This run uses the ASAP7 PDK with modified .lib files. The gates' delay, capacitance and power values were changed, so the results differ from those of the original ASAP7. The other PDK files (.lef, .gds, wire RC) are unchanged.

File: config.mk
export PLATFORM = asap7
export DESIGN_NAME = spi_xfer_arbiter_flat
export DESIGN_NICKNAME = d
export VERILOG_FILES = /design/src/rtl/spi_xfer_arbiter_if.sv /design/src/rtl/spi_xfer_arbiter.sv /design/src/flat_wrapper.sv
export SDC_FILE = /design/constraint.sdc
export NUM_CORES = 1
export LEC_CHECK = 0
export ABC_AREA = 1
export ABC_CLOCK_PERIOD_IN_PS = 377
export BC_NLDM_LIB_FILES = /design/modified/asap7sc7p5t_AO_RVT_FF_nldm_211120.lib /design/modified/asap7sc7p5t_INVBUF_RVT_FF_nldm_220122.lib /design/modified/asap7sc7p5t_OA_RVT_FF_nldm_211120.lib /design/modified/asap7sc7p5t_SIMPLE_RVT_FF_nldm_211120.lib /design/modified/asap7sc7p5t_SEQ_RVT_FF_nldm_220123.lib
export BUFFER_PORTS_ARGS = -buffer_cell BUFx2_ASAP7_75t_R
export CORE_MARGIN = 1
export CORE_UTILIZATION = 60
export CORNER = BC
export DETAILED_ROUTE_END_ITERATION = 16
export GPL_TIMING_DRIVEN = 1
export MAX_ROUTING_LAYER = M5
export PLACE_DENSITY = 0.85
export SYNTH_ARGS = -nofsm -noshare
export SYNTH_HDL_FRONTEND = slang
export SYNTH_SLANG_ARGS = --single-unit
File: constraint.sdc
# times in ps, capacitances in fF
create_clock -name clk -period 377 [get_ports clk]
set_input_delay 94.25 -clock clk [delete_from_list [all_inputs] [get_ports clk]]
set_output_delay 94.25 -clock clk [all_outputs]
set_load 2 [all_outputs]
File: src/rtl/spi_xfer_arbiter_if.sv
// rtl/spi_xfer_arbiter_if.sv - requester handshake and SPI pin bundle for spi_xfer_arbiter
interface spi_xfer_arbiter_if #(
  parameter int W_Data = 32
);
  logic              req0;
  logic              req1;
  logic [W_Data-1:0] tx0;
  logic [W_Data-1:0] tx1;
  logic              gnt0;
  logic              gnt1;
  logic              done0;
  logic              done1;
  logic [W_Data-1:0] rx_data;
  logic              busy;
  logic              spi_clk;
  logic              spi_cs_n;
  logic              mosi;
  logic              miso;

  modport master (
    input  req0, req1, tx0, tx1, miso,
    output gnt0, gnt1, done0, done1, rx_data, busy, spi_clk, spi_cs_n, mosi
  );

  modport slave (
    output req0, req1, tx0, tx1, miso,
    input  gnt0, gnt1, done0, done1, rx_data, busy, spi_clk, spi_cs_n, mosi
  );
endinterface

File: src/rtl/spi_xfer_arbiter.sv
// rtl/spi_xfer_arbiter.sv - round-robin two-requester SPI mode-0 master; SPI_LOOPBACK_EN samples mosi instead of miso
module spi_xfer_arbiter #(
  parameter int W_Data     = 32,
  parameter int W_Counter  = 5,
  parameter int Gap_Cycles = 2
) (
  input  logic                clk,
  input  logic                rst,
  spi_xfer_arbiter_if.master  bus
);
  typedef enum logic [2:0] {
    S_IDLE,
    S_SETUP,
    S_SHIFT,
    S_DONE,
    S_GAP
  } state_t;

  localparam int W_Gap = (Gap_Cycles > 1) ? $clog2(Gap_Cycles) : 1;

  state_t               r_state;
  state_t               w_state_nxt;
  logic                 r_last_gnt;
  logic [W_Data-1:0]    r_tx;
  logic [W_Data-1:0]    r_rx;
  logic [W_Data-1:0]    r_rx_data;
  logic [W_Counter-1:0] r_bit;
  logic [W_Counter-1:0] w_bit_m1;
  logic [W_Gap-1:0]     r_gap;
  logic                 r_spi_clk;
  logic                 r_cs_n;
  logic                 r_mosi;
  logic                 r_last;
  logic                 r_gnt0;
  logic                 r_gnt1;
  logic                 r_done0;
  logic                 r_done1;
  logic                 w_grant;
  logic                 w_winner;
  logic                 w_sample_bit;
  logic [W_Data-1:0]    w_tx_sel;

`ifdef SPI_LOOPBACK_EN
  assign w_sample_bit = r_mosi;
`else
  assign w_sample_bit = bus.miso;
`endif

  assign w_bit_m1 = r_bit - 1'b1;

  always_ff @(posedge clk or posedge rst) begin
    if (rst) begin
      r_state <= S_IDLE;
    end else begin
      r_state <= w_state_nxt;
    end
  end

  always_comb begin
    w_state_nxt = r_state;
    w_grant     = 1'b0;
    w_winner    = 1'b0;
    case (r_state)
      S_IDLE: begin
        if (bus.req0 || bus.req1) begin
          w_grant     = 1'b1;
          // On a tie the requester that did not win last time goes next
          w_winner    = (bus.req0 && bus.req1) ? ~r_last_gnt : bus.req1;
          w_state_nxt = S_SETUP;
        end
      end
      S_SETUP: w_state_nxt = S_SHIFT;
      S_SHIFT: begin
        if (!r_spi_clk && r_last) begin
          w_state_nxt = S_DONE;
        end
      end
      S_DONE:  w_state_nxt = S_GAP;
      S_GAP: begin
        if (r_gap == '0) begin
          w_state_nxt = S_IDLE;
        end
      end
      default: w_state_nxt = S_IDLE;
    endcase
  end

  assign w_tx_sel = w_winner ? bus.tx1 : bus.tx0;

  always_ff @(posedge clk or posedge rst) begin
    if (rst) begin
      r_last_gnt <= 1'b1;
      r_tx       <= '0;
      r_rx       <= '0;
      r_rx_data  <= '0;
      r_bit      <= '0;
      r_gap      <= '0;
      r_spi_clk  <= 1'b0;
      r_cs_n     <= 1'b1;
      r_mosi     <= 1'b0;
      r_last     <= 1'b0;
      r_gnt0     <= 1'b0;
      r_gnt1     <= 1'b0;
      r_done0    <= 1'b0;
      r_done1    <= 1'b0;
    end else begin
      r_gnt0  <= 1'b0;
      r_gnt1  <= 1'b0;
      r_done0 <= 1'b0;
      r_done1 <= 1'b0;
      case (r_state)
        S_IDLE: begin
          if (w_grant) begin
            r_gnt0     <= ~w_winner;
            r_gnt1     <= w_winner;
            r_last_gnt <= w_winner;
            r_tx       <= w_tx_sel;
            r_rx       <= '0;
            r_cs_n     <= 1'b0;
            r_mosi     <= w_tx_sel[W_Data-1];
            r_bit      <= W_Counter'(W_Data - 1);
            r_last     <= 1'b0;
          end
        end
        S_SETUP: r_spi_clk <= 1'b1;
        S_SHIFT: begin
          if (r_spi_clk) begin
            r_rx[r_bit] <= w_sample_bit;
            r_spi_clk   <= 1'b0;
            if (r_bit == '0) begin
              r_last <= 1'b1;
            end else begin
              r_bit  <= w_bit_m1;
              r_mosi <= r_tx[w_bit_m1];
            end
          end else if (!r_last) begin
            r_spi_clk <= 1'b1;
          end
          // After the final falling edge spi_clk stays low for one cycle before DONE
        end
        S_DONE: begin
          r_rx_data <= r_rx;
          r_done0   <= ~r_last_gnt;
          r_done1   <= r_last_gnt;
          r_cs_n    <= 1'b1;
          r_mosi    <= 1'b0;
          r_gap     <= W_Gap'(Gap_Cycles - 1);
        end
        S_GAP: begin
          if (r_gap != '0) begin
            r_gap <= r_gap - 1'b1;
          end
        end
        default: ;
      endcase
    end
  end

  assign bus.gnt0     = r_gnt0;
  assign bus.gnt1     = r_gnt1;
  assign bus.done0    = r_done0;
  assign bus.done1    = r_done1;
  assign bus.rx_data  = r_rx_data;
  assign bus.busy     = (r_state != S_IDLE);
  assign bus.spi_clk  = r_spi_clk;
  assign bus.spi_cs_n = r_cs_n;
  assign bus.mosi     = r_mosi;
endmodule

File: src/flat_wrapper.sv
// flat-port wrapper written by rule: the top's interface ports become plain ports
module spi_xfer_arbiter_flat 
#(
  parameter int W_Data     = 32,
  parameter int W_Counter  = 5,
  parameter int Gap_Cycles = 2
)
  (clk, rst, bus_req0, bus_req1, bus_tx0, bus_tx1, bus_miso, bus_gnt0, bus_gnt1, bus_done0, bus_done1, bus_rx_data, bus_busy, bus_spi_clk, bus_spi_cs_n, bus_mosi);
  spi_xfer_arbiter_if #(.W_Data(W_Data)) bus_i ();
  input  logic clk;
  input  logic rst;
  input wire logic [$bits(bus_i.req0)-1:0] bus_req0;
  input wire logic [$bits(bus_i.req1)-1:0] bus_req1;
  input wire logic [$bits(bus_i.tx0)-1:0] bus_tx0;
  input wire logic [$bits(bus_i.tx1)-1:0] bus_tx1;
  input wire logic [$bits(bus_i.miso)-1:0] bus_miso;
  output wire logic [$bits(bus_i.gnt0)-1:0] bus_gnt0;
  output wire logic [$bits(bus_i.gnt1)-1:0] bus_gnt1;
  output wire logic [$bits(bus_i.done0)-1:0] bus_done0;
  output wire logic [$bits(bus_i.done1)-1:0] bus_done1;
  output wire logic [$bits(bus_i.rx_data)-1:0] bus_rx_data;
  output wire logic [$bits(bus_i.busy)-1:0] bus_busy;
  output wire logic [$bits(bus_i.spi_clk)-1:0] bus_spi_clk;
  output wire logic [$bits(bus_i.spi_cs_n)-1:0] bus_spi_cs_n;
  output wire logic [$bits(bus_i.mosi)-1:0] bus_mosi;
  assign bus_i.req0 = bus_req0;
  assign bus_i.req1 = bus_req1;
  assign bus_i.tx0 = bus_tx0;
  assign bus_i.tx1 = bus_tx1;
  assign bus_i.miso = bus_miso;
  assign bus_gnt0 = bus_i.gnt0;
  assign bus_gnt1 = bus_i.gnt1;
  assign bus_done0 = bus_i.done0;
  assign bus_done1 = bus_i.done1;
  assign bus_rx_data = bus_i.rx_data;
  assign bus_busy = bus_i.busy;
  assign bus_spi_clk = bus_i.spi_clk;
  assign bus_spi_cs_n = bus_i.spi_cs_n;
  assign bus_mosi = bus_i.mosi;
  spi_xfer_arbiter #(.W_Data(W_Data), .W_Counter(W_Counter), .Gap_Cycles(Gap_Cycles)) u_core (.clk(clk), .rst(rst), .bus(bus_i));
endmodule
File: asap7_excerpts/config.mk
# Some lines of asap7/config.mk
# The design's config.mk overrides what is set with ?=.
export DONT_USE_CELLS          = *x1p*_ASAP7* *xp*_ASAP7*
export DONT_USE_CELLS          += SDF* ICG*
export IO_PLACER_H             ?= M4
export IO_PLACER_V             ?= M5
export MIN_ROUTING_LAYER       ?= M2
export MIN_CLK_ROUTING_LAYER   ?= M4
export MAX_ROUTING_LAYER       ?= M7
File: asap7_excerpts/tech.lef
# Some lines of asap7/lef/asap7_tech_1x_201209.lef
LAYER M1
  TYPE ROUTING ;
  DIRECTION VERTICAL ;
  PITCH 0.036 ;
  WIDTH 0.018 ;
END M1
LAYER M2
  TYPE ROUTING ;
  DIRECTION HORIZONTAL ;
  WIDTH 0.018 ;
  PITCH 0.045 0.036 ;
END M2
LAYER M3
  TYPE ROUTING ;
  DIRECTION VERTICAL ;
  PITCH 0.036 ;
  WIDTH 0.018 ;
END M3
LAYER M4
  TYPE ROUTING ;
  DIRECTION HORIZONTAL ;
  PITCH 0.048 ;
  WIDTH 0.024 ;
END M4
LAYER M5
  TYPE ROUTING ;
  DIRECTION VERTICAL ;
  PITCH 0.048 ;
  WIDTH 0.024 ;
END M5
LAYER M6
  TYPE ROUTING ;
  DIRECTION HORIZONTAL ;
  PITCH 0.064 ;
  WIDTH 0.032 ;
END M6
LAYER M7
  TYPE ROUTING ;
  DIRECTION VERTICAL ;
  PITCH 0.064 ;
  WIDTH 0.032 ;
  TYPE ROUTING ;
  DIRECTION VERTICAL ;
END M7
# Some lines of asap7/lef/asap7sc7p5t_28_R_1x_220121a.lef
SITE asap7sc7p5t
  CLASS CORE ;
  SIZE 0.054 BY 0.270 ;
END asap7sc7p5t
File: asap7_excerpts/setRC.tcl
# Some lines of asap7/setRC.tcl
# Resistance in kohm and capacitance in fF, per um of wire. Final timing uses extracted values instead.
set_layer_rc -layer M2 -resistance 4.62311E-02 -capacitance 1.84542E-01
set_layer_rc -layer M3 -resistance 3.63251E-02 -capacitance 1.53955E-01
set_layer_rc -layer M4 -resistance 2.03083E-02 -capacitance 1.89434E-01
set_layer_rc -layer M5 -resistance 1.93005E-02 -capacitance 1.71593E-01
set_layer_rc -layer M6 -resistance 1.18619E-02 -capacitance 1.76146E-01
set_layer_rc -layer M7 -resistance 1.25311E-02 -capacitance 1.47030E-01
set_wire_rc -signal -resistance 3.23151E-02 -capacitance 1.73323E-01
set_wire_rc -clock -resistance 5.13971E-02 -capacitance 1.44549E-01
File: asap7_excerpts/modified/cells.lib
/* modified .lib (not the original values) */
/* Excerpt of the modified library that the flow read. Cells: for some kinds of gate, the type with
   the most instances after synthesis of the first run. Some cells of the worst setup path after
   layout of the first run are included. Delay tables are given for some arcs of that path, cut to
   the rows and columns near its slews and loads. Further tables are examples, with their first few
   index points only. Units and nominal conditions, the same in each file, are given once.
   Everything else is left out. */
/* /design/modified/asap7sc7p5t_AO_RVT_FF_nldm_211120.lib (modified) */
library (asap7sc7p5t_AO_RVT_FF_nldm_211120) {
  delay_model : table_lookup;
  capacitive_load_unit (1,ff);
  leakage_power_unit : "1pW";
  time_unit : "1ps";
  voltage_unit : "1V";
  nom_voltage : 0.77;
  lu_table_template (delay_template_7x7_x1) {
    variable_1 : input_net_transition;
    variable_2 : total_output_net_capacitance;
  }
  cell (AO21x1_ASAP7_75t_R) {
    area : 0.08748;
    leakage_power () {
      value : 90.2166;
    }
    pin (Y) {
      direction : output;
      function : "(A1 * A2) + (B)";
      timing () {
        related_pin : "A1";
        timing_sense : positive_unate;
        timing_type : combinational;
        cell_rise (delay_template_7x7_x1) {
          index_1 ("5, 10");
          index_2 ("0.72, 1.44");
          values ( \
            "11.8133, 13.9926", \
            "12.6544, 14.8373" \
          );
        }
      }
    }
    pin (A1) {
      direction : input;
      capacitance : 0.533207;
    }
    pin (A2) {
      direction : input;
      capacitance : 0.545389;
    }
    pin (B) {
      direction : input;
      capacitance : 0.545638;
    }
  }
}
/* /design/modified/asap7sc7p5t_INVBUF_RVT_FF_nldm_220122.lib (modified) */
library (asap7sc7p5t_INVBUF_RVT_FF_nldm_211120) {
  lu_table_template (delay_template_7x7_x1) {
    variable_1 : input_net_transition;
    variable_2 : total_output_net_capacitance;
  }
  cell (BUFx2_ASAP7_75t_R) {
    area : 0.0729;
    leakage_power () {
      value : 68.7131;
    }
    pin (Y) {
      direction : output;
      function : "A";
      timing () {
        related_pin : "A";
        timing_sense : positive_unate;
        timing_type : combinational;
        cell_rise (delay_template_7x7_x1) {
          index_1 ("10, 20");
          index_2 ("1.44, 2.88");
          values ( \
            "9.91875, 11.5105", \
            "11.8043, 13.3861" \
          );
        }
      }
    }
    pin (A) {
      direction : input;
      capacitance : 0.525108;
    }
  }
  cell (INVx1_ASAP7_75t_R) {
    area : 0.04374;
    leakage_power () {
      value : 49.5766;
    }
    pin (Y) {
      direction : output;
      function : "!A";
    }
    pin (A) {
      direction : input;
      capacitance : 0.758925;
    }
  }
  cell (INVx2_ASAP7_75t_R) {
    area : 0.05832;
    pin (Y) {
      direction : output;
      function : "!A";
      timing () {
        related_pin : "A";
        timing_sense : negative_unate;
        timing_type : combinational;
        cell_rise (delay_template_7x7_x1) {
          index_1 ("5, 10, 20, 40");
          index_2 ("2.88, 5.76, 11.52");
          values ( \
            "4.92129, 7.70659, 13.1622", \
            "6.14107, 8.87789, 14.374", \
            "8.10929, 11.404, 16.8976", \
            "10.7648, 15.2353, 21.8472" \
          );
        }
      }
    }
    pin (A) {
      direction : input;
      capacitance : 1.4657;
    }
  }
}
/* /design/modified/asap7sc7p5t_OA_RVT_FF_nldm_211120.lib (modified) */
library (asap7sc7p5t_OA_RVT_FF_nldm_211120) {
  lu_table_template (delay_template_7x7_x1) {
    variable_1 : input_net_transition;
    variable_2 : total_output_net_capacitance;
  }
  power_lut_template (power_template_7x7_x1) {
    variable_1 : input_transition_time;
    variable_2 : total_output_net_capacitance;
  }
  cell (OAI21x1_ASAP7_75t_R) {
    area : 0.11664;
    leakage_power () {
      value : 92.4903;
    }
    pin (Y) {
      direction : output;
      function : "(!A1 * !A2) + (!B)";
      timing () {
        related_pin : "A1";
        timing_sense : negative_unate;
        timing_type : combinational;
        cell_rise (delay_template_7x7_x1) {
          index_1 ("5, 10");
          index_2 ("0.72, 1.44");
          values ( \
            "4.49822, 5.62862", \
            "5.38642, 6.49909" \
          );
        }
      }
      internal_power () {
        related_pin : "B";
        when : "(!A1 * A2)";
        rise_power (power_template_7x7_x1) {
          index_1 ("5, 10");
          index_2 ("0.72, 1.44");
          values ( \
            "0.358665, 0.3656", \
            "0.350356, 0.354541" \
          );
        }
      }
    }
    pin (A1) {
      direction : input;
      capacitance : 1.48705;
    }
    pin (A2) {
      direction : input;
      capacitance : 1.2947;
    }
    pin (B) {
      direction : input;
      capacitance : 1.65467;
    }
  }
}
/* /design/modified/asap7sc7p5t_SIMPLE_RVT_FF_nldm_211120.lib (modified) */
library (asap7sc7p5t_SIMPLE_RVT_FF_nldm_250407) {
  lu_table_template (delay_template_7x7) {
    variable_1 : input_net_transition;
    variable_2 : total_output_net_capacitance;
  }
  power_lut_template (power_template_7x7) {
    variable_1 : input_transition_time;
    variable_2 : total_output_net_capacitance;
  }
  cell (AND3x1_ASAP7_75t_R) {
    area : 0.08748;
    cell_leakage_power : 58.0341;
    leakage_power () {
      value : 58.0341;
    }
    pin (Y) {
      direction : output;
      function : "(A * B * C)";
      timing () {
        related_pin : "A";
        timing_sense : positive_unate;
        timing_type : combinational;
        cell_rise (delay_template_7x7) {
          index_1 ("5, 10");
          index_2 ("0.72, 1.44, 2.88");
          values ( \
            "14.431, 16.7764, 20.7813", \
            "15.5814, 17.9138, 21.9125" \
          );
        }
      }
    }
    pin (A) {
      direction : input;
      capacitance : 0.601056;
    }
    pin (B) {
      direction : input;
      capacitance : 0.563451;
    }
    pin (C) {
      direction : input;
      capacitance : 0.593784;
    }
  }
  cell (NAND2x1_ASAP7_75t_R) {
    area : 0.08748;
    cell_leakage_power : 92.739;
    leakage_power () {
      value : 92.739;
    }
    pin (Y) {
      direction : output;
      function : "(!A) + (!B)";
      timing () {
        related_pin : "A";
        timing_sense : negative_unate;
        timing_type : combinational;
        cell_rise (delay_template_7x7) {
          index_1 ("5, 10");
          index_2 ("0.72, 1.44");
          values ( \
            "6.97945, 8.78148", \
            "8.45458, 10.2674" \
          );
        }
      }
    }
    pin (A) {
      direction : input;
      capacitance : 1.01424;
    }
    pin (B) {
      direction : input;
      capacitance : 1.01572;
    }
  }
  cell (NOR2x1_ASAP7_75t_R) {
    area : 0.08748;
    cell_leakage_power : 63.3046;
    leakage_power () {
      value : 63.3046;
    }
    pin (Y) {
      direction : output;
      function : "(!A * !B)";
      timing () {
        related_pin : "B";
        timing_sense : negative_unate;
        timing_type : combinational;
        cell_fall (delay_template_7x7) {
          index_1 ("10, 20");
          index_2 ("1.44, 2.88, 5.76");
          values ( \
            "5.17122, 7.17014, 11.0465", \
            "6.5131, 8.89787, 12.8314" \
          );
        }
      }
      internal_power () {
        related_pin : "B";
        rise_power (power_template_7x7) {
          index_1 ("5, 10, 20");
          index_2 ("0.72, 1.44");
          values ( \
            "0.512844, 0.524696", \
            "0.499667, 0.509495", \
            "0.497338, 0.502325" \
          );
        }
      }
    }
    pin (A) {
      direction : input;
      capacitance : 1.00228;
    }
    pin (B) {
      direction : input;
      capacitance : 1.01585;
    }
  }
  cell (NOR2x2_ASAP7_75t_R) {
    area : 0.1458;
    pin (Y) {
      direction : output;
      function : "(!A * !B)";
      timing () {
        related_pin : "B";
        timing_sense : negative_unate;
        timing_type : combinational;
        cell_fall (delay_template_7x7) {
          index_1 ("5, 10, 20");
          index_2 ("1.44, 2.88, 5.76");
          values ( \
            "3.34483, 4.39357, 6.37978", \
            "4.10802, 5.23644, 7.24573", \
            "5.09294, 6.58521, 8.97568" \
          );
        }
      }
    }
    pin (A) {
      direction : input;
      capacitance : 1.93965;
    }
    pin (B) {
      direction : input;
      capacitance : 2.04845;
    }
  }
  cell (OR4x1_ASAP7_75t_R) {
    area : 0.10206;
    cell_leakage_power : 53.2663;
    leakage_power () {
      value : 53.2663;
    }
    pin (Y) {
      direction : output;
      function : "(A) + (B) + (C) + (D)";
      timing () {
        related_pin : "A";
        timing_sense : positive_unate;
        timing_type : combinational;
        cell_rise (delay_template_7x7) {
          index_1 ("5, 10, 20");
          index_2 ("0.72, 1.44");
          values ( \
            "7.24975, 8.74663", \
            "8.28562, 9.7843", \
            "9.71352, 11.2421" \
          );
        }
      }
    }
    pin (A) {
      direction : input;
      capacitance : 0.742331;
    }
    pin (B) {
      direction : input;
      capacitance : 0.693419;
    }
    pin (C) {
      direction : input;
      capacitance : 0.691937;
    }
    pin (D) {
      direction : input;
      capacitance : 0.712401;
    }
  }
  cell (TIEHIx1_ASAP7_75t_R) {
    area : 0.04374;
    cell_leakage_power : 0.830252;
    leakage_power () {
      value : 0.830252;
    }
    pin (H) {
      direction : output;
      function : "1";
    }
  }
  cell (XOR2x2_ASAP7_75t_R) {
    area : 0.16038;
    cell_leakage_power : 130.908;
    leakage_power () {
      value : 130.908;
    }
    pin (Y) {
      direction : output;
      function : "(A * !B) + (!A * B)";
      timing () {
        related_pin : "A";
        timing_sense : non_unate;
        timing_type : combinational;
        cell_rise (delay_template_7x7) {
          index_1 ("5, 10, 20");
          index_2 ("1.44, 2.88, 5.76");
          values ( \
            "20.4197, 22.705, 26.5953", \
            "21.7168, 24.0057, 27.8952", \
            "23.9726, 26.2635, 30.1554" \
          );
        }
      }
    }
    pin (A) {
      direction : input;
      capacitance : 0.926118;
    }
    pin (B) {
      direction : input;
      capacitance : 1.00602;
    }
  }
}
/* /design/modified/asap7sc7p5t_SEQ_RVT_FF_nldm_220123.lib (modified) */
library (asap7sc7p5t_SEQ_RVT_FF_nldm_220123) {
  lu_table_template (delay_template_7x7) {
    variable_1 : input_net_transition;
    variable_2 : total_output_net_capacitance;
  }
  power_lut_template (passive_power_template_7x1) {
    variable_1 : input_transition_time;
  }
  cell (DFFASRHQNx1_ASAP7_75t_R) {
    area : 0.37908;
    leakage_power () {
      value : 179.231;
    }
    pin (QN) {
      direction : output;
      function : "IQN";
      timing () {
        related_pin : "CLK";
        timing_sense : non_unate;
        timing_type : rising_edge;
        cell_fall (delay_template_7x7) {
          index_1 ("5, 10");
          index_2 ("2.88, 5.76");
          values ( \
            "31.3269, 37.7812", \
            "32.3573, 38.8097" \
          );
        }
      }
    }
    pin (CLK) {
      direction : input;
      capacitance : 0.503152;
      internal_power () {
        when : "(!D * !RESETN * !SETN * !QN)";
        rise_power (passive_power_template_7x1) {
          index_1 ("5, 10");
          values ( \
            "0.31443, 0.30988" \
          );
        }
      }
    }
    pin (D) {
      direction : input;
      capacitance : 0.623429;
    }
    pin (RESETN) {
      direction : input;
      capacitance : 0.802909;
    }
    pin (SETN) {
      direction : input;
      capacitance : 1.16446;
    }
    ff (IQN,IQNN) {
      clear : "!SETN";
      clocked_on : "CLK";
      next_state : "!D";
      preset : "!RESETN";
    }
  }
}
Results with the modified .lib:
* Use of the excerpt's cells after synthesis of the first run
** Instances and area
- INVx1 :: count 128, area 5.599 µm²
- DFFASRHQNx1 :: count 114, area 43.215 µm²
- NOR2x1 :: count 86, area 7.523 µm²
- OAI21x1 :: count 74, area 8.631 µm²
- AO21x1 :: count 41, area 3.587 µm²
- NAND2x1 :: count 37, area 3.237 µm²
- AND3x1 :: count 30, area 2.624 µm²
- BUFx2 :: count 23, area 1.677 µm²
- INVx2 :: count 11, area 0.642 µm²
- NOR2x2 :: count 6, area 0.875 µm²
- XOR2x2 :: count 1, area 0.160 µm²
- OR4x1 :: count 1, area 0.102 µm²
- TIEHIx1 :: count 1, area 0.044 µm²
- types not in the excerpt (14) :: count 125, area 15.644 µm²
- all cells :: count 678, area 93.560 µm²

* Worst setup path after layout of the first run, arc by arc
Loads are pin plus wire capacitance. Wire resistance can move a delay away from a plain table lookup.
** Launch
- Kind :: flip-flop to output port
- Clock arrival at the launching flip-flop :: 39.9 ps
** Arcs
- DFFASRHQNx1 :: arc CLK to QN, edges rise to fall, input wire delay 0.0 ps, input slew 7.3 ps, load capacitance 4.30 fF, arc delay 34.9 ps
- INVx2 :: arc A to Y, edges fall to rise, input wire delay 0.1 ps, input slew 23.6 ps, load capacitance 3.75 fF, arc delay 9.5 ps
- NOR2x1 :: arc B to Y, edges rise to fall, input wire delay 0.3 ps, input slew 12.5 ps, load capacitance 4.33 fF, arc delay 9.4 ps
- INVx2 :: arc A to Y, edges fall to rise, input wire delay 0.4 ps, input slew 16.0 ps, load capacitance 5.35 fF, arc delay 9.7 ps
- NOR2x2 :: arc B to Y, edges rise to fall, input wire delay 0.6 ps, input slew 14.5 ps, load capacitance 4.37 fF, arc delay 6.7 ps
- INVx2 :: arc A to Y, edges fall to rise, input wire delay 0.6 ps, input slew 10.2 ps, load capacitance 4.26 fF, arc delay 7.3 ps
- BUFx2 :: arc A to Y, edges rise to rise, input wire delay 0.4 ps, input slew 11.0 ps, load capacitance 2.66 fF, arc delay 11.3 ps
** At the end point
- Arrival time :: 131.5 ps
- Required time :: 282.8 ps
- Slack :: 151.3 ps

Results with the modified .lib:
==> results.toml, run 1 <==
[yosys]
yosys_warnings = 1
ys_seq_area_share_pct = 46.2
syn_area_per_cell_sq_um = 0.138
synth-seq-cells = 114
netlist_area_sq_um = 93.6
netlist-cell-type-count = 27
netlist_instances = 678

[clock_network]
hold_buffers = 0
post_cts_resized = 0
clk_latency_ps = 40
clockBufferDepth = 2
clock_sinks = 114
htreeDepth = 4
cts_tree = "built"
clk_pin_slew_ps = 7
cts_setup_buffers = 0
cts_buffers = 17
clock-root-buffer = "BUFx4"

[detailed_routing]
via_per_inst = 6.45
drt_drc_violations_left = 0
wl_per_cell_um = 1.71
num_vias = 6383
wl_um = 1690
dr.pass1.iters = 3
ant_nets = 0
drt_iter0_markers = 156
wl_m4_um = 151
wl_m3_um = 870
m2_length_um = 599

[place]
gp_congestion = 0.621
placed_cell_area_sq_um = 107
dp_worst_setup_slack_ps = 139
place_hpwl_um = 1220
io_buffers = 108

[worst_hold_path]
holdPathStages = 1
worstHoldStart = "u_core.r_rx[5]"
hold_path.class = "reg -> reg"

[power_and_ir_drop]
p_per_area_nw_per_um2 = 21500
total_leakage_power_nw = 51.8
ir_worst_vdd_mv = 7.86

[sta]
worst_pin_slew_ps = 196
hold_viol_final = 0
slew_headroom_pct = 38.7
setup_viol = 0
min_period_over_period_pct = 59.9
rsz0062_at_grt = "false"
setup_tns_ps = 0
timing.final.crit_period_ps = 226
final.setup_skew_ps = 2.85
fmaxAchievable_ghz = 4.43
setup_ws_ps = 151
slew_viol_final = 0

[worst_setup_path]
cp-end-kind = "output pin"
cp_max_fo = 5
cp.required_ps = 283
rr_worst_depth = 9
path_class = "reg -> out"
startpoint = "u_core.r_state[0]"
arrival_ps = 131
timing.rr.start = "u_core.r_state[0]"
crit_path_start_kind = "flip-flop"

[final_layout]
final_cell_area_sq_um = 111
syn_to_final_growth_pct = 19.1
diodes = 0
final_nets = 957
final_common_cell = "INVx1"
final_cell_mix = "INVx1, DFFASRHQNx1, TIEHIx1"
drive_gt1_share_pct = 24.1
final_core_util_pct = 73.9

[floorplanning]
fp-row-count = 45
pin_count = 109
initial_core_util_pct = 62.0
fp.dieW_um = 14.5
die_h_um = 14.5
die-area_sq_um = 210
core-area_sq_um = 151

[grt]
grt_pass1_vias = 6246
overflow = 0
grt_pass1_wl_um = 2880
grt_max_degree = 77
grt.total_usage_pct = 13.6

[run]
cap_violations = 0

[outcome]
status = "complete, no violations"
kinds of logic after synthesis:
| kind of cell | after synthesis | share of synthesized area (%) |
|---|---|---|
| buffers and inverters | 174 | 9.74 |
| and+or+nand+nor | 199 | 21.0 |
| other | 1 | 0.0468 |
| xor gates and xnor gates | 1 | 0.171 |
| DFF | 114 | 46.2 |
| AOI/OAI and AO/OA | 189 | 22.9 |
worst max-delay path: stages, from the launching register on:
cell	delay (ps)
DFFASRHQNx1	35
INVx2	10
NOR2x1	9
INVx2	10
NOR2x2	7
INVx2	7
BUFx2	11
worst paths after layout:
path	to	slack (ps)
max	bus_busy	151
min	u_core.r_rx[5]	25
max reg2reg	u_core.r_tx[1]	166
min reg2reg	u_core.r_rx[5]	25
max in group asynchronous	u_core.bus.done0	220
min in group asynchronous	u_core.bus.gnt1	73
stage by stage:
step	hold slack [ps]	cells	total power, mW
2_1_floorplan	24.8	791	1.76
3_3_place_gp	25.6	959	1.85
3_5_place_dp	25.7	959	1.88
4_1_cts	25.7	989	2.39
5_1_grt	26.0	989	2.47
6_report	25.5	989	2.39
registers in the layout (all words and copies together) (netlist names):
name and count:
u_core.r_gap 1, u_core.bus.mosi 1, u_core.bus.done1 1, u_core.r_tx 32
u_core.r_rx 32, u_core.bus.spi_cs_n 1, u_core.bus.gnt0 1, u_core.r_state 3
u_core.bus.rx_data 32, u_core.r_last 1, u_core.r_bit 5, u_core.bus.gnt1 1
u_core.bus.done0 1, u_core.bus.spi_clk 1, u_core.r_last_gnt 1
synth_stat cells, drive strengths merged:
library cell	number	area, sq um
AND2	14	1.22
AND3	30	2.62
AND4	1	0.102
AO21	41	3.59
AOI21	1	0.117
AOI22	31	4.52
BUF	33	2.73
DFFASRHQN	114	43.2
INV	141	6.39
NAND2	41	3.82
NOR2	92	8.40
NOR3	20	3.34
OA21	35	3.57
OA211	1	0.117
OAI21	74	8.63
OAI22	6	0.875
OR4	1	0.102
TIEHI	1	0.0437
XOR2	1	0.160
metal layers:
metal	GRT usage [%]	vias up	share of wire, %
M1	-	2454	-
M2	22.8	3448	36
M3	21.6	400	52
M4	2.87	81	9.0
M5	3.93	0	3.9
M6	-	0	0
M7	-	-	0
power breakdown:
part / switching (mW) / internal, mW
clock network: 0.179 / 0.330
registers: 0.125 / 0.550
logic: 0.766 / 0.440
total: 1.07 / 1.32
cell type report:
| type | instances | area [sq um] |
|---|---|---|
| clock buffers | 26 | 4.61 |
| clock inverters | 4 | 0.233 |
| fillers | 728 | 39.5 |
| inverters | 141 | 6.40 |
| multi-input cells | 389 | 41.2 |
| flip-flops and latches | 114 | 43.2 |
| well taps | 90 | 2.62 |
| tie cells | 114 | 4.99 |
| repair buffers | 111 | 8.19 |
Power figures use the tool's default switching activity.
==> run 2, diff against run 1 <==
--- a/config.mk
+++ b/config.mk
@@ -6,16 +6,16 @@
 export NUM_CORES = 1
 export LEC_CHECK = 0
 export ABC_AREA = 1
-export ABC_CLOCK_PERIOD_IN_PS = 377
+export ABC_CLOCK_PERIOD_IN_PS = 230
 export BC_NLDM_LIB_FILES = /design/modified/asap7sc7p5t_AO_RVT_FF_nldm_211120.lib /design/modified/asap7sc7p5t_INVBUF_RVT_FF_nldm_220122.lib /design/modified/asap7sc7p5t_OA_RVT_FF_nldm_211120.lib /design/modified/asap7sc7p5t_SIMPLE_RVT_FF_nldm_211120.lib /design/modified/asap7sc7p5t_SEQ_RVT_FF_nldm_220123.lib
 export BUFFER_PORTS_ARGS = -buffer_cell BUFx2_ASAP7_75t_R
 export CORE_MARGIN = 1
-export CORE_UTILIZATION = 60
+export CORE_UTILIZATION = 58
 export CORNER = BC
 export DETAILED_ROUTE_END_ITERATION = 16
 export GPL_TIMING_DRIVEN = 1
 export MAX_ROUTING_LAYER = M5
-export PLACE_DENSITY = 0.85
+export PLACE_DENSITY = 0.82
 export SYNTH_ARGS = -nofsm -noshare
 export SYNTH_HDL_FRONTEND = slang
 export SYNTH_SLANG_ARGS = --single-unit
==> constraint.sdc (replaced) <==
# times in ps, capacitances in fF
create_clock -name clk -period 230 [get_ports clk]
set_input_delay 57.5 -clock clk [delete_from_list [all_inputs] [get_ports clk]]
set_output_delay 57.5 -clock clk [all_outputs]
set_load 2 [all_outputs]
Results with the modified .lib:
==> results.toml, run 2 (synthesis results as in run 1) <==
[worst_hold_path]
worstHoldStart = "bus_tx0[3]"
hold-path-endpoint = "u_core.r_tx[3]"
holdPathStages = 3
hold_path.class = "in -> reg"

[power_and_ir_drop]
p_total_mw = 4.00
swShare_pct = 44.4
total_leakage_power_nw = 53.4
internal_power_mw = 2.23
seq_power_share_pct = 27.1
power_frac_clock_pct = 22.5
p_per_area_nw_per_um2 = 35300
switchingPower_mw = 1.77
p_comb_share_pct = 50.4
ir_worst_vdd_mv = 10.1

[floorplanning]
initial_core_util_pct = 59.6
fp-row-count = 46
die_h_um = 14.7
core-area_sq_um = 157
fp.dieW_um = 14.7
pin_count = 109
die-area_sq_um = 216

[detailed_routing]
ant_nets = 0
m2_length_um = 610
wl_um = 1680
drt_iter0_markers = 173
num_vias = 6246
dr.pass1.iters = 3
via_per_inst = 6.23
wl_m3_um = 861
drt_drc_violations_left = 0
wl_per_cell_um = 1.67
wl_m4_um = 141

[final_layout]
diodes = 0
final_core_util_pct = 72.1
drive_gt1_share_pct = 25.1
syn_to_final_growth_pct = 20.9
final_cell_mix = "INVx1, DFFASRHQNx1, TIEHIx1"
final_common_cell = "INVx1"
final_nets = 966

[place]
place_hpwl_um = 1280
gp_congestion = 0.629
io_buffers = 108

[grt]
grt_pass1_wl_um = 2830
grt_pass1_vias = 6185
grt_max_degree = 63
overflow = 0
grt.total_usage_pct = 13.3

[sta]
setup_viol = 0
worst_pin_slew_ps = 114
final.setup_skew_ps = 2.87
min_period_over_period_pct = 80.6
slew_headroom_pct = 64.4
timing.final.crit_period_ps = 185
fmaxAchievable_ghz = 5.40
setup_tns_ps = 0
hold_viol_final = 0
rsz0062_at_grt = "false"
slew_viol_final = 0

[worst_setup_path]
timing.rr.start = "u_core.r_state[0]"
r2r_slack_ps = 66
rr_worst_depth = 9
r2r-end = "u_core.r_tx[13]"
cp_max_fo = 5
cp.required_ps = 173
cp-end-kind = "output pin"
path_class = "reg -> out"
arrival_ps = 128
crit_path_start_kind = "flip-flop"

[clock_network]
hold_buffers = 0
cts_setup_buffers = 0
clock-root-buffer = "BUFx4"
clock_sinks = 114
cts_tree = "built"
cts_buffers = 17
clk_pin_slew_ps = 8
clockBufferDepth = 2
post_cts_resized = 0
htreeDepth = 4
clk_latency_ps = 40

[outcome]
status = "complete, no violations"

[run]
cap_violations = 0
[run 2: cell type report]
cell class | instances | area, sq um
Fill cell | 796 | 43.8
Sequential cell | 114 | 43.2
Multi-Input combinational cell | 389 | 41.2
Timing Repair Buffer | 120 | 9.39
Inverter | 141 | 6.40
Tie cell | 114 | 4.99
Clock buffer | 24 | 4.78
Tap cell | 92 | 2.68
Clock inverter | 8 | 0.510
[run 2: worst max-delay path by stage]
stage / from / to / depth (start not counted)
floorplan: rst / u_core.bus.spi_cs_n / 1
global route: u_core.r_state[0] / bus_busy / 6
global placement: bus_req1 / u_core.r_tx[13] / 7
CTS: u_core.r_state[0] / bus_busy / 6
finish: u_core.r_state[0] / bus_busy / 6
detailed placement: bus_req1 / u_core.r_tx[16] / 7
[run 2: power groups by stage]
stage               logic, mW  clock network [mW]  registers [mW]
finish                   2.02               0.900            1.08
global route             2.11               0.933            1.10
CTS                      2.02               0.905            1.08
detailed placement       2.01                   0            1.09
global placement         1.98                   0            1.09
floorplan                1.84                   0            1.04
[run 2: worst max-delay path, cell delays in order (launching register included)]
cell	delay, ps
DFFASRHQNx1	34
INVx2	10
NOR2x1	9
INVx2	9
NOR2x2	7
INVx2	8
BUFx2	11
[run 2: metal layers]
metal,share of wire [%],vias to the layer above,global-route usage [%]
M7,0,-,-
M1,-,2474,-
M2,36,3390,22.3
M4,8.4,78,3.91
M6,0,0,-
M5,3.7,0,3.18
M3,51,304,20.6
[run 2: stage by stage]
stage / instances / cell area (sq um) / hold WS [ps] / setup slack (ps)
6_report: 1002 / 113 / 24.6 / 44.7
5_1_grt: 1002 / 113 / 22.8 / 36.8
4_1_cts: 1002 / 113 / 23.8 / 43.7
3_5_place_dp: 970 / 108 / 25.8 / 61.6
3_3_place_gp: 970 / 108 / 25.6 / 63.9
2_1_floorplan: 791 / 98.5 / 24.8 / 69.9
